### config.mk
export PLATFORM = ihp-sg13g2
export DESIGN_NAME = spr_sharp_ctrl
export DESIGN_NICKNAME = d
export VERILOG_FILES = /design/src/rtl/spr_sharp_ctrl.sv
export SDC_FILE = /design/constraint.sdc
export NUM_CORES = 1
export LEC_CHECK = 0
export ABC_AREA = 1
export BUFFER_PORTS_ARGS = -buffer_cell sg13g2_buf_4
export CORE_UTILIZATION = 45
export CTS_BUF_LIST = sg13g2_buf_4 sg13g2_buf_8 sg13g2_buf_16
export CTS_CLUSTER_DIAMETER = 120
export DETAILED_ROUTE_END_ITERATION = 16
export GPL_ROUTABILITY_DRIVEN = 1
export PLACE_DENSITY = 0.67
export SYNTH_ARGS = -nofsm -noshare
export SYNTH_HDL_FRONTEND = slang
export SYNTH_SLANG_ARGS = --single-unit
### constraint.sdc
create_clock -name clk -period 2.1 [get_ports clk]
set_input_delay 0 -clock clk [delete_from_list [all_inputs] [get_ports clk]]
set_output_delay 0 -clock clk [all_outputs]
set_load 0.02 [all_outputs]
### src/rtl/spr_sharp_ctrl.sv
// Sequencer for the SPR sharpness-amount datapath: hs/vs/de tracking, shp_en/shp_sel generation,
// frame-latched config and amount-valid flagging. Optional line-length checker: SPR_SHARP_LEN_CHK_EN.
module spr_sharp_ctrl #(
    parameter int H_W       = 12,
    parameter int V_W       = 12,
    parameter int PIPE_LAT  = 4,
    parameter int BORDER_PX = 2
) (
    input  logic           clk,
    input  logic           rst,
    input  logic           i_hs,
    input  logic           i_vs,
    input  logic           i_de,
    input  logic           cfg_sharp_en,
    input  logic           cfg_sharp_prt,
    input  logic [H_W-1:0] cfg_h_active,
    output logic           o_hs,
    output logic           o_vs,
    output logic           shp_en,
    output logic           shp_sel,
    output logic           spr_sharp_prt,
    output logic           o_amt_vld,
    output logic [H_W-1:0] o_x,
    output logic [V_W-1:0] o_y,
    output logic           o_frame_start,
    output logic           o_len_err
);

    localparam int FW = $clog2(PIPE_LAT + 1);
    localparam logic [FW-1:0]  FILL_MAX = FW'(PIPE_LAT);
    localparam logic [H_W-1:0] LAT_H    = H_W'(PIPE_LAT);
    localparam logic [H_W:0]   BPX_W    = (H_W + 1)'(BORDER_PX);
    localparam logic [H_W:0]   BPX2_W   = (H_W + 1)'(2 * BORDER_PX);

    typedef enum logic [1:0] {S_IDLE, S_VBLANK, S_LINE, S_HBLANK} state_t;

    state_t         state, state_nxt;
    logic           hs_d, vs_d;
    logic [H_W-1:0] x_cnt, x_cnt_nxt, line_len_r, line_len_nxt;
    logic [FW-1:0]  fill, fill_nxt;
    logic [V_W-1:0] y_cnt, y_nxt;
    logic           en_shadow, prt_shadow;

    logic           vs_rise, hs_rise, hs_fall, line_start, in_line, pix, en_c, sel_c, vld_c;
    logic           frame_start_c, line_end_c;
    logic [H_W-1:0] x_eff;
    logic [FW-1:0]  fill_eff;
    logic [H_W:0]   x_w, len_w;

    // The hs-rise cycle already carries the first pixel, so the line is "live" before the state flips.
    always_comb begin
        vs_rise    = i_vs & ~vs_d;
        hs_rise    = i_hs & ~hs_d;
        hs_fall    = ~i_hs & hs_d;
        line_start = (state == S_VBLANK || state == S_HBLANK) && i_vs && hs_rise;
        in_line    = i_vs && i_hs && (state == S_LINE || line_start);
        x_eff      = line_start ? '0 : x_cnt;
        fill_eff   = line_start ? '0 : fill;
        pix        = in_line & i_de;
        en_c       = pix & en_shadow;
        x_w        = {1'b0, x_eff};
        len_w      = {1'b0, line_len_r};
        sel_c      = (len_w <= BPX2_W) || (x_w < BPX_W) || (x_w >= len_w - BPX_W);
        vld_c      = en_c && (fill_eff == FILL_MAX);
    end

    always_comb begin
        state_nxt     = state;
        x_cnt_nxt     = x_cnt;
        fill_nxt      = fill;
        line_len_nxt  = line_len_r;
        y_nxt         = y_cnt;
        frame_start_c = 1'b0;
        line_end_c    = 1'b0;
        if (!i_vs) begin
            state_nxt = S_IDLE;
        end else begin
            case (state)
                S_IDLE: if (vs_rise) begin
                    state_nxt     = S_VBLANK;
                    frame_start_c = 1'b1;
                    y_nxt         = '0;
                    line_len_nxt  = cfg_h_active;
                end
                S_VBLANK, S_HBLANK: if (hs_rise) state_nxt = S_LINE;
                S_LINE: if (hs_fall) begin
                    state_nxt    = S_HBLANK;
                    line_len_nxt = x_cnt;
                    y_nxt        = y_cnt + 1'b1;
                    line_end_c   = 1'b1;
                end
                default: state_nxt = S_IDLE;
            endcase
        end
        if (in_line) begin
            x_cnt_nxt = (pix && x_eff != '1) ? x_eff + 1'b1 : x_eff;
            fill_nxt  = (en_c && fill_eff != FILL_MAX) ? fill_eff + 1'b1 : fill_eff;
        end
    end

    // vs_d resets high so a vs already high at reset release is not taken as a frame start.
    always_ff @(posedge clk) begin
        if (rst) begin
            state         <= S_IDLE;
            hs_d          <= 1'b0;
            vs_d          <= 1'b1;
            x_cnt         <= '0;
            fill          <= '0;
            y_cnt         <= '0;
            line_len_r    <= cfg_h_active;
            en_shadow     <= 1'b0;
            prt_shadow    <= 1'b0;
            o_hs          <= 1'b0;
            o_vs          <= 1'b0;
            shp_en        <= 1'b0;
            shp_sel       <= 1'b0;
            o_amt_vld     <= 1'b0;
            o_x           <= '0;
            o_frame_start <= 1'b0;
        end else begin
            state         <= state_nxt;
            hs_d          <= i_hs;
            vs_d          <= i_vs;
            x_cnt         <= x_cnt_nxt;
            fill          <= fill_nxt;
            y_cnt         <= y_nxt;
            line_len_r    <= line_len_nxt;
            if (frame_start_c) begin
                en_shadow  <= cfg_sharp_en;
                prt_shadow <= cfg_sharp_prt;
            end
            o_hs          <= i_hs;
            o_vs          <= i_vs;
            shp_en        <= en_c;
            shp_sel       <= pix & sel_c;
            o_amt_vld     <= vld_c;
            o_x           <= vld_c ? x_eff - LAT_H : '0;
            o_frame_start <= frame_start_c;
        end
    end

    assign o_y           = y_cnt;
    assign spr_sharp_prt = prt_shadow;

`ifdef SPR_SHARP_LEN_CHK_EN
    logic len_err_r;
    always_ff @(posedge clk) begin
        if (rst || frame_start_c)                       len_err_r <= 1'b0;
        else if (line_end_c && x_cnt != cfg_h_active)   len_err_r <= 1'b1;
    end
    assign o_len_err = len_err_r;
`else
    assign o_len_err = 1'b0;
`endif

endmodule

==> impl_metrics.csv, run 1 <==
group,metric,value,unit
synthesis,yosysTopAreaCell,"dfrbpq_1",
clock_tree,cts_resized,0,
synthesis,netlist_area,6030,µm²
power,p_int,2.87,mW
timing,skew,0.0110,ns
flow_run,cap_violations,0,
synthesis,synth_cells,434,
final_layout,layout.nets,604,
timing,final_max_slew_viol_count,0,
power,p_sw,0.524,mW
setup_path,critical_path_arrival,2.06,ns
global_routing,grt_pass1_wl,18100,µm
timing,finalHoldViolations,0,
clock_tree,postCtsSetupBuffers,0,
global_routing,gr-total-overflow,0,
route,routed_wirelength,10900,µm
clock_tree,cts_buffer_depth,2,
clock_tree,h-tree-depth,4,
worst_hold_path,hold_path_class,"input port to register",
placement,portBuffers,49,
floorplan,die_y,151,µm
final_layout,diodes,0,
route,drc,0,
route,dr_total_vias,2968,
timing,fanout_violations,1,
synthesis,ys_ff_latch,62,
synthesis,yosysUniqueCellTypes,29,
floorplan,coreArea,13100,µm²
final_layout,drive_above_1_share,16.8,%
power,switching_share,15.4,%
placement,pre_cts_ws,0.392,ns
synthesis,syn_area_per_cell,13.9,µm²
timing,post-route-min-period,1.74,ns
timing,relSlewSlack,87.0,%
route,ant_nets,0,
route,metal4_length,325,µm
timing,timing.final.crit_share,82.7,%
timing,worstMarginPinSlew,0.326,ns
floorplan,pin_count,51,
clock_tree,cts_sinks,62,
setup_path,crit_type,"register to register",
setup_path,crit_path_start_kind,"register",
final_layout,fillers,696,
timing,rsz0062_at_grt,"false",
final_layout,syn2layout_area_growth,37.0,%
setup_path,crit_path_end_kind,"register",
clock_tree,cts_hold_buf,19,
clock_tree,clock_latency,0.46,ns
clock_tree,cts_tree,"done",
timing,setup_viol,0,
setup_path,crit_fanout,8,
route,drtPass1Iterations,4,
global_routing,grt_max_degree,17,
route,wire_per_inst,18.6,µm
placement,dp_hpwl,8860,µm
clock_tree,root_buffer,"buf_4",
clock_tree,clkTransAtPathRegs,0.03,ns
route,top_layer_used,"Metal4",
final_layout,utilization,63.3,%
global_routing,grt_pass1_vias,3010,
power,p_leak,352,nW
power,ir_drop,8400,µV
route,via_per_inst,5.07,
route,first_iter_violations,222,
floorplan,rows,30,
floorplan,start_util,46.2,%
global_routing,antenna_found_initial,0,
power,seqPwrFrac,48.4,%
power,p_per_area,410,nW/µm²
clock_tree,cts-buffers-inserted,17,
timing,clock.fmax,576,MHz
synthesis,yosysWarnings,1,
floorplan,dieArea,22700,µm²
synthesis,seq_area_frac_synth,50.3,%
power,combPwrFrac,4.9,%
synthesis,synth.area.top_cells,"dfrbpq_1, nor2_1, nand2_1",
global_routing,grt_usage,7.18,%
floorplan,dieWidth,151,µm
timing,setup_tns,0,ns
power,pwr-share-clk,46.7,%
run_status,violations,"fanout limit",
timing,timing.final.ws_setup,0.364,ns
route,wirelength_metal2,6070,µm
setup_path,required,2.42,ns
route,route.metal3.wl,4500,µm
synthesis,synth_top_area_share,50.3,%
floorplan,nWellTaps,0,
run_status,outcome,"finished, violations left",
placement,gp_congestion,0.493,
## worst paths after layout
path / startpoint / to / slack, ns / depth (start not counted)
worst max register to register: state[0]$_SDFFE_PP0P_ / shp_sel$_SDFF_PP0_ / 0.36 / 15
worst max-delay path: state[0]$_SDFFE_PP0P_ / shp_sel$_SDFF_PP0_ / 0.36 / 15
worst min-delay path: rst / o_y[10]$_SDFFE_PP0P_ / 0.08 / 3
worst min register to register: x_cnt[2]$_SDFFE_PP0P_ / o_x[2]$_SDFF_PP0_ / 0.28 / 1
## registers in the layout (all words and copies together), names as in the netlist
signal         cells
en_shadow          1
fill               3
hs_d               1
line_len_r        12
o_amt_vld          1
o_frame_start      1
o_vs               1
o_x               12
o_y               12
shp_en             1
shp_sel            1
spr_sharp_prt      1
state              2
vs_d               1
x_cnt             12
## routing by layer
layer   vias up  global-route usage, %
Metal1     1660                      -
Metal2     1254                   18.5
Metal4        0                      0
Metal5        -                      0
Metal3       54                   11.0
## Yosys cell counts
cell type	n
inv_1	75
nor2_1	69
nand2_1	64
dfrbpq_1	62
nor3_1	28
o21ai_1	28
a21oi_1	24
nor2_2	10
nand2_2	9
buf_1	8
nand3_1	8
xnor2_1	8
a22oi_1	7
inv_2	6
nor4_1	5
nand4_1	4
and2_1	3
nor2b_2	3
nor3_2	3
a21o_1	1
a221oi_1	1
and3_1	1
buf_2	1
nand2b_1	1
nor2b_1	1
nor4_2	1
or2_1	1
tiehi	1
tielo	1
## per-stage QoR
step | instances | hold WS (ns) | area [µm²] | power [mW]
floorplan | 495 | 0.0917 | 6480 | 1.75
detailed placement | 547 | 0.161 | 7210 | 1.80
global route | 585 | 0.0643 | 8270 | 3.51
global placement | 547 | 0.158 | 7210 | 1.80
finish | 585 | 0.0761 | 8270 | 3.39
CTS | 585 | 0.0613 | 8270 | 3.43
## worst max-delay path, cell delays in order, from the launching register on
cell and delay (ns):
dfrbpq_1 0.22, nand2_2 0.09, nor2_2 0.11, buf_1 0.19
nor2_1 0.13, nor2_2 0.09, nand2_2 0.07, nor2_2 0.08
nand2_2 0.07, nor2_2 0.08, nand2_2 0.09, nor2_2 0.08
nand3_1 0.11, nor2_1 0.08, nor3_1 0.05, a21oi_1 0.08
## power groups by stage
stage                     registers [mW]  clock network, mW  logic (mW)
after global placement              1.66                  0       0.144
after global routing                1.64               1.68       0.191
after CTS                           1.64               1.62       0.167
after floorplan                     1.66                  0      0.0958
after detailed placement            1.66                  0       0.145
final                               1.64               1.58       0.168
## cell type report
class | instances | area (µm²) | share of cell area (%)
clock buffers | 17 | 740 | 8.95
repair buffers | 80 | 1110 | 13.4
flip-flops and latches | 62 | 3040 | 36.7
tie cells | 63 | 457 | 5.53
clock inverters | 2 | 10.9 | 0.132
inverters | 81 | 452 | 5.46
multi-input cells | 280 | 2460 | 29.8
## kinds of logic (layout without fill, tap and decap cells)
family / Yosys count / in the layout / share of synthesized area [%]
simple gates: 211 / 211 / 29.4
buf+inv: 90 / 180 / 8.60
flops: 62 / 62 / 50.3
compound gates: 61 / 61 / 9.53
xor+xnor: 8 / 8 / 1.92
other cells: 2 / 63 / 0.241
## cells in the final DEF, fill, tap and decap left out, drive strengths merged, types with 6 or more instances in the layout
master / Yosys / routed
dlygate4sd3: 0 / 19
nor2: 79 / 79
inv: 81 / 83
a21oi: 24 / 24
tiehi: 1 / 62
xnor2: 8 / 8
dfrbpq: 62 / 62
nand3: 8 / 8
a22oi: 7 / 7
o21ai: 28 / 28
nand2: 73 / 73
buf: 9 / 78
nor4: 6 / 6
nor3: 31 / 31
(Power assumes the default switching activity.)
==> inputs of run 2 (changes only) <==
- ABC_AREA: 1 -> 0
- PLACE_DENSITY: 0.67 -> 0.7
- clock period: 2.1 -> 1.58 ns (I/O delays scaled with it)
==> run 2 against run 1 <==
The flow still finishes with violations (fanout limit). Count of clock-buffer cells in the layout is the same. Routed wire length grew 7.3%. Synthesized cell count down 15%. Via count decreased by 3.2%. Final cell count is 9.4% lower. Worst hold slack better by 0.024 ns. Largest cell class unchanged. Largest power group unchanged. Highest routed layer unchanged.
==> impl_metrics.csv, run 2 <==
group,metric,value,unit
run_status,outcome,"finished, violations left",
run_status,violations,"fanout limit",
timing,finalHoldViolations,0,
clock_tree,cts_sinks,62,
floorplan,pin_count,51,
setup_path,crit_fanout,8,
power,seqPwrFrac,48.4,%
placement,portBuffers,49,
synthesis,yosysTopAreaCell,"dfrbpq_1",
timing,clock.fmax,677,MHz
setup_path,crit_path_end_kind,"register",
clock_tree,cts-buffers-inserted,17,
timing,final_max_slew_viol_count,0,
power,p_per_area,533,nW/µm²
route,drc,0,
synthesis,synth_top_area_share,48.7,%
synthesis,yosysMostFrequentCell,"dfrbpq_1",
worst_hold_path,min_from,"i_hs",
floorplan,die_y,153,µm
synthesis,synth_cells,370,
floorplan,start_util,47.0,%
synthesis,synth-main-ff-cell,"dfrbpq_1",
final_layout,syn2layout_area_growth,36.5,%
global_routing,grt_most_used_layer,"Metal2",
clock_tree,clock_latency,0.45,ns
global_routing,use_metal4,0.196,%
global_routing,grt_pass1_vias,3008,
route,drtPass1Iterations,4,
power,combPwrFrac,5.0,%
global_routing,gr-total-overflow,0,
global_routing,grtUsagemetal3,10.7,%
synthesis,synth.area.top_cells,"dfrbpq_1, mux2_1, nor2_1",
global_routing,antenna_found_initial,0,
setup_path,crit_path_start_kind,"register",
timing,setup_viol,0,
route,via_per_inst,5.42,
timing,fanout_violations,1,
setup_path,crit_type,"register to register",
timing,worstMarginPinSlew,0.326,ns
timing,timing.final.crit_share,93.6,%
timing,skew,0.00711,ns
placement,dp_hpwl,8860,µm
synthesis,yosysWarnings,1,
timing,relSlewSlack,87.0,%
final_layout,drive_above_1_share,14.3,%
final_layout,diodes,0,
global_routing,grt_usage,7.08,%
clock_tree,root_buffer,"buf_4",
synthesis,syn_area_per_cell,16.9,µm²
synthesis,synthTopCellsByCount,"dfrbpq_1, nor2_1, a21oi_1",
power,p_sw,0.713,mW
floorplan,dieWidth,153,µm
clock_tree,cts_buffer_depth,2,
global_routing,gr-usage-metal2,18.3,%
global_routing,grt_pass1_wl,18700,µm
synthesis,yosysUniqueCellTypes,35,
power,pwr-share-clk,46.6,%
final_layout,seq_area,3040,µm²
final_layout,mostFrequentLayoutCells,"dfrbpq_1, tiehi, buf_4",
floorplan,rows,30,
floorplan,coreArea,13300,µm²
clock_tree,cts_tree,"done",
final_layout,utilization,64.1,%
flow_run,cap_violations,0,
synthesis,netlist_area,6240,µm²
power,p_int,3.83,mW
setup_path,critical_path_arrival,1.81,ns
clock_tree,h-tree-depth,4,
final_layout,fillers,650,
clock_tree,clkTransAtPathRegs,0.04,ns
floorplan,dieArea,23300,µm²
floorplan,nWellTaps,0,
global_routing,grt_max_degree,17,
route,dr_total_vias,2874,
synthesis,ys_ff_latch,62,
route,ant_nets,0,
setup_path,critPathLaunch,"line_len_r[5]$_DFFE_PP_",
route,wire_per_inst,22.0,µm
synthesis,seq_area_frac_synth,48.7,%
timing,timing.final.ws_setup,0.102,ns
power,switching_share,15.7,%
placement,gp_congestion,0.498,
final_layout,layout.nets,549,
final_layout,multiInputGateArea,2930,µm²
route,first_iter_violations,139,
timing,fin_hold_ws,0.0997,ns
power,p_leak,364,nW
timing,post-route-min-period,1.48,ns
setup_path,required,1.91,ns
placement,pre_cts_ws,0.0539,ns
power,ir_drop,7750,µV
worst_hold_path,hold_path_class,"input port to register",
route,routed_wirelength,11700,µm
setup_path,rr_startpoint,"line_len_r[5]$_DFFE_PP_",
## run 2: layout make-up
type	count	share of cell area, %
sequential	62	35.7
multi-input combinational	270	34.4
timing repair buffer	100	14.8
clock buffer	17	8.69
tie	63	5.37
inverter	16	1.02
clock inverter	2	0.128
## run 2: path summary, 6_finish.rpt
kind	endpoint	slack, ns	cells past startpoint
hold / removal	hs_d$_SDFF_PP0_	0.1	3
hold reg to reg	fill[0]$_SDFFE_PP0P_	0.34	2
setup / recovery	shp_sel$_SDFF_PP0_	0.10	7
setup reg to reg	shp_sel$_SDFF_PP0_	0.10	7
## run 2: routing by layer
metal | vias up | wire length, µm | share of wire [%]
Metal1 | 1570 | - | -
Metal2 | 1241 | 6420 | 55
Metal3 | 63 | 4890 | 42
Metal4 | 0 | 380 | 3.3
Metal5 | - | 0 | 0
## run 2: cells by family (layout without fill, tap and decap cells)
family	Yosys count	count (layout)	share of synthesized area (%)
AO/OA/AOI/OAI	60	60	9.63
XOR/XNOR	35	35	8.14
buffers and inverters	36	135	4.19
flip-flops	62	62	48.7
multiplexers	23	23	6.69
other	2	63	0.233
AND/OR/NAND/NOR	152	152	22.4
## run 2: stage by stage
step	TNS (ns)	cell area [µm²]	power [mW]	std cells
after floorplan	0	6680	2.34	431
after global placement	0	7430	2.41	489
after detailed placement	0	7430	2.41	489
after CTS	0	8490	4.57	527
after global routing	-0.00132	8520	4.68	530
final	0	8520	4.54	530
## run 2: worst max-delay path, cell delays in order (launching register included)
cell and delay (ns):
dfrbpq_1 0.23, or4_1 0.26, nor4_2 0.16, nand2b_2 0.12, xor2_1 0.12, a221oi_1 0.20, and4_1 0.19, a221oi_1 0.07
## run 2: what timing repair did
| item | in CTS | in global routing |
|---|---|---|
| hold endpoints to repair | 34 | 0 |
| hold buffers | 19 | 0 |
| setup buffers | 0 | 3 |
| endpoints found under the setup margin | 0 | 3 |
| gates resized for setup | 0 | 1 |
## run 2: power by group through the flow
stage	combinational (mW)	sequential, mW	clock [mW]
2_1_floorplan	0.137	2.21	0
3_3_place_gp	0.189	2.22	0
3_5_place_dp	0.195	2.22	0
4_1_cts	0.226	2.20	2.15
5_1_grt	0.252	2.20	2.23
6_report	0.229	2.20	2.11
==> inputs of run 3 (changes only) <==
- REMOVE_ABC_BUFFERS: not set -> 1
==> run 3 against run 2 <==
The run still ends with fanout limit unresolved. Sequential cell count stayed put. Register-to-register slack is essentially flat. Final cell count unchanged. Fmax decreased by 0.49%. Global-route usage increased by 0.12 points. Routed wire length rose by 0.84%. Die area is the same. Clock skew up 0.013 ns. Worst setup slack got worse by 0.0073 ns. Via count grew 0.14%. First-iteration DRC count grew 7.2%. Sequential power barely moved. Critical path type unchanged. Critical endpoint unchanged.
==> impl_metrics.csv, run 3 (synthesis results as in run 2) <==
group,metric,value,unit
timing,setup_tns,0,ns
global_routing,gr-total-overflow,0,
power,p_sw,0.710,mW
route,drtPass1Iterations,4,
setup_path,cpLargestDelayFamily,"simple AND/OR/NAND/NOR gates",
route,wirelength_metal2,6490,µm
floorplan,coreArea,13300,µm²
route,via_per_inst,5.43,
placement,portBuffers,49,
route,wire_per_inst,22.2,µm
timing,post-route-min-period,1.49,ns
final_layout,layout.nets,549,
setup_path,rr_startpoint,"line_len_r[5]$_DFFE_PP_",
global_routing,grt_pass1_vias,3026,
route,drc,0,
run_status,violations,"fanout limit",
setup_path,crit_path_start_kind,"register",
route,first_iter_violations,149,
setup_path,r2r_end,"shp_sel$_SDFF_PP0_",
run_status,outcome,"finished, violations left",
setup_path,path_buf_inv,0,
global_routing,grt_pass1_wl,18900,µm
power,switching_share,15.6,%
clock_tree,cts_sinks,62,
power,combPwrFrac,5.1,%
placement,dpl.cell_count,490,
timing,fanout_violations,1,
timing,skew,0.0196,ns
power,seqPwrFrac,48.3,%
clock_tree,h-tree-depth,4,
flow_run,cap_violations,0,
timing,clock.fmax,673,MHz
clock_tree,root_buffer,"buf_4",
route,route.metal3.wl,5010,µm
floorplan,pin_count,51,
final_layout,syn2layout_area_growth,36.5,%
worst_hold_path,min_to,"fill[0]$_SDFFE_PP0P_",
floorplan,nWellTaps,0,
placement,gp_congestion,0.509,
setup_path,required,1.91,ns
clock_tree,cts_tree,"done",
timing,setup_viol,0,
timing,timing.final.ws_setup,0.0945,ns
floorplan,dieArea,23300,µm²
power,p_leak,356,nW
global_routing,antenna_found_initial,0,
power,p_int,3.83,mW
route,metal4_length,291,µm
timing,finalHoldViolations,0,
setup_path,critPathMostFrequentCell,"a221oi_1",
setup_path,crit_path_end_kind,"register",
worst_hold_path,min_from,"rst",
final_layout,multiInputGateArea,2930,µm²
placement,pre_cts_ws,0.0861,ns
setup_path,reg2reg_slack,0.09,ns
worst_hold_path,hold_path_class,"input port to register",
floorplan,die_y,153,µm
setup_path,crit_type,"register to register",
timing,worstMarginPinSlew,0.335,ns
floorplan,dieWidth,153,µm
route,dr_total_vias,2878,
power,ir_drop,11600,µV
clock_tree,cts-buffers-inserted,17,
final_layout,seq_area,3040,µm²
setup_path,reg2regPathDepth,7,
power,p_per_area,533,nW/µm²
floorplan,start_util,47.0,%
timing,final_max_slew_viol_count,0,
global_routing,grt_max_degree,17,
final_layout,drive_above_1_share,14.3,%
setup_path,slowest_delay,0.26,ns
setup_path,critical_path_arrival,1.81,ns
setup_path,crit_fanout,8,
final_layout,finalNonFillerCells,530,
power,pwr-share-clk,46.6,%
setup_path,crit_path_top_delay_cell,"or4_1",
clock_tree,clkTransAtPathRegs,0.03,ns
final_layout,fillers,683,
final_layout,diodes,0,
floorplan,rows,30,
placement,dp_hpwl,8860,µm
global_routing,grt_usage,7.20,%
worst_hold_path,hold_depth,3,
clock_tree,clock_latency,0.47,ns
timing,relSlewSlack,86.6,%
final_layout,mostFrequentLayoutCells,"dfrbpq_1, tiehi, buf_4",
setup_path,path_cells,"or4_1, nor4_2, nand2b_2, xor2_1, a221oi_1, and4_1, a221oi_1",
timing,rsz0062_at_grt,"false",
route,ant_nets,0,
timing,timing.final.crit_share,94.0,%
clock_tree,cts_buffer_depth,2,
route,routed_wirelength,11800,µm
[run 3: cell counts in the layout (fill, tap and decap cells not counted)]
Identical to the previous run, type by type.
[run 3: worst max-delay path by stage]
| stage | from | to | slack, ns | cells after the start |
|---|---|---|---|---|
| 2_1_floorplan | hs_d$_SDFF_PP0_ | x_cnt[10]$_SDFFE_PP0P_ | 0.09 | 7 |
| 3_3_place_gp | x_cnt[4]$_SDFFE_PP0P_ | shp_sel$_SDFF_PP0_ | 0.13 | 7 |
| 3_5_place_dp | hs_d$_SDFF_PP0_ | o_y[11]$_SDFFE_PP0P_ | 0.09 | 7 |
| 4_1_cts | hs_d$_SDFF_PP0_ | o_y[11]$_SDFFE_PP0P_ | 0.05 | 7 |
| 5_1_grt | state[0]$_SDFFE_PP0P_ | x_cnt[3]$_SDFFE_PP0P_ | 0.001 | 7 |
| 6_report | line_len_r[5]$_DFFE_PP_ | shp_sel$_SDFF_PP0_ | 0.09 | 7 |
[run 3: area by class of cell]
type | instances | area share, %
Clock buffer | 17 | 8.69
Multi-Input combinational cell | 270 | 34.4
Sequential cell | 62 | 35.7
Tie cell | 63 | 5.37
Timing Repair Buffer | 100 | 14.8
Inverter | 16 | 1.02
Clock inverter | 2 | 0.128
[run 3: worst reg2reg max path, stage delays in order, from the launching register on]
cell,delay (ns)
dfrbpq_1,0.24
or4_1,0.26
nor4_2,0.17
nand2b_2,0.12
xor2_1,0.12
a221oi_1,0.18
and4_1,0.19
a221oi_1,0.08
[run 3: through the flow]
stage | power (mW) | hold slack, ns | util, % | instance area, µm²
CTS | 4.58 | 0.0622 | 64.0 | 8500
finish | 4.54 | 0.0688 | 64.1 | 8520
floorplan | 2.33 | 0.0527 | - | 6510
global placement | 2.41 | 0.168 | 56.0 | 7440
global route | 4.68 | 0.0737 | 64.1 | 8520
detailed placement | 2.41 | 0.168 | 56.0 | 7440
[run 3: power by group through the flow]
stage / Sequential [mW] / Combinational [mW] / Clock, mW
final: 2.19 / 0.231 / 2.12
after global routing: 2.20 / 0.256 / 2.23
after CTS: 2.19 / 0.227 / 2.16
after detailed placement: 2.22 / 0.196 / 0
after global placement: 2.21 / 0.192 / 0
after floorplan: 2.21 / 0.122 / 0
[run 3: per-layer routing]
layer	vias to the layer above	GRT usage [%]	part of all wire, %
Metal3	61	10.8	42
Metal4	0	0	2.5
Metal2	1245	19.1	55
Metal5	-	0	0
Metal1	1572	-	-
[run 3: what timing repair did]
item                                    4_1_cts  5_1_grt
endpoints found under the setup margin        0        2
resized for setup                             0        1
setup buffers                                 0        2
hold buffers                                 19        0
endpoints found under the hold margin        44        0
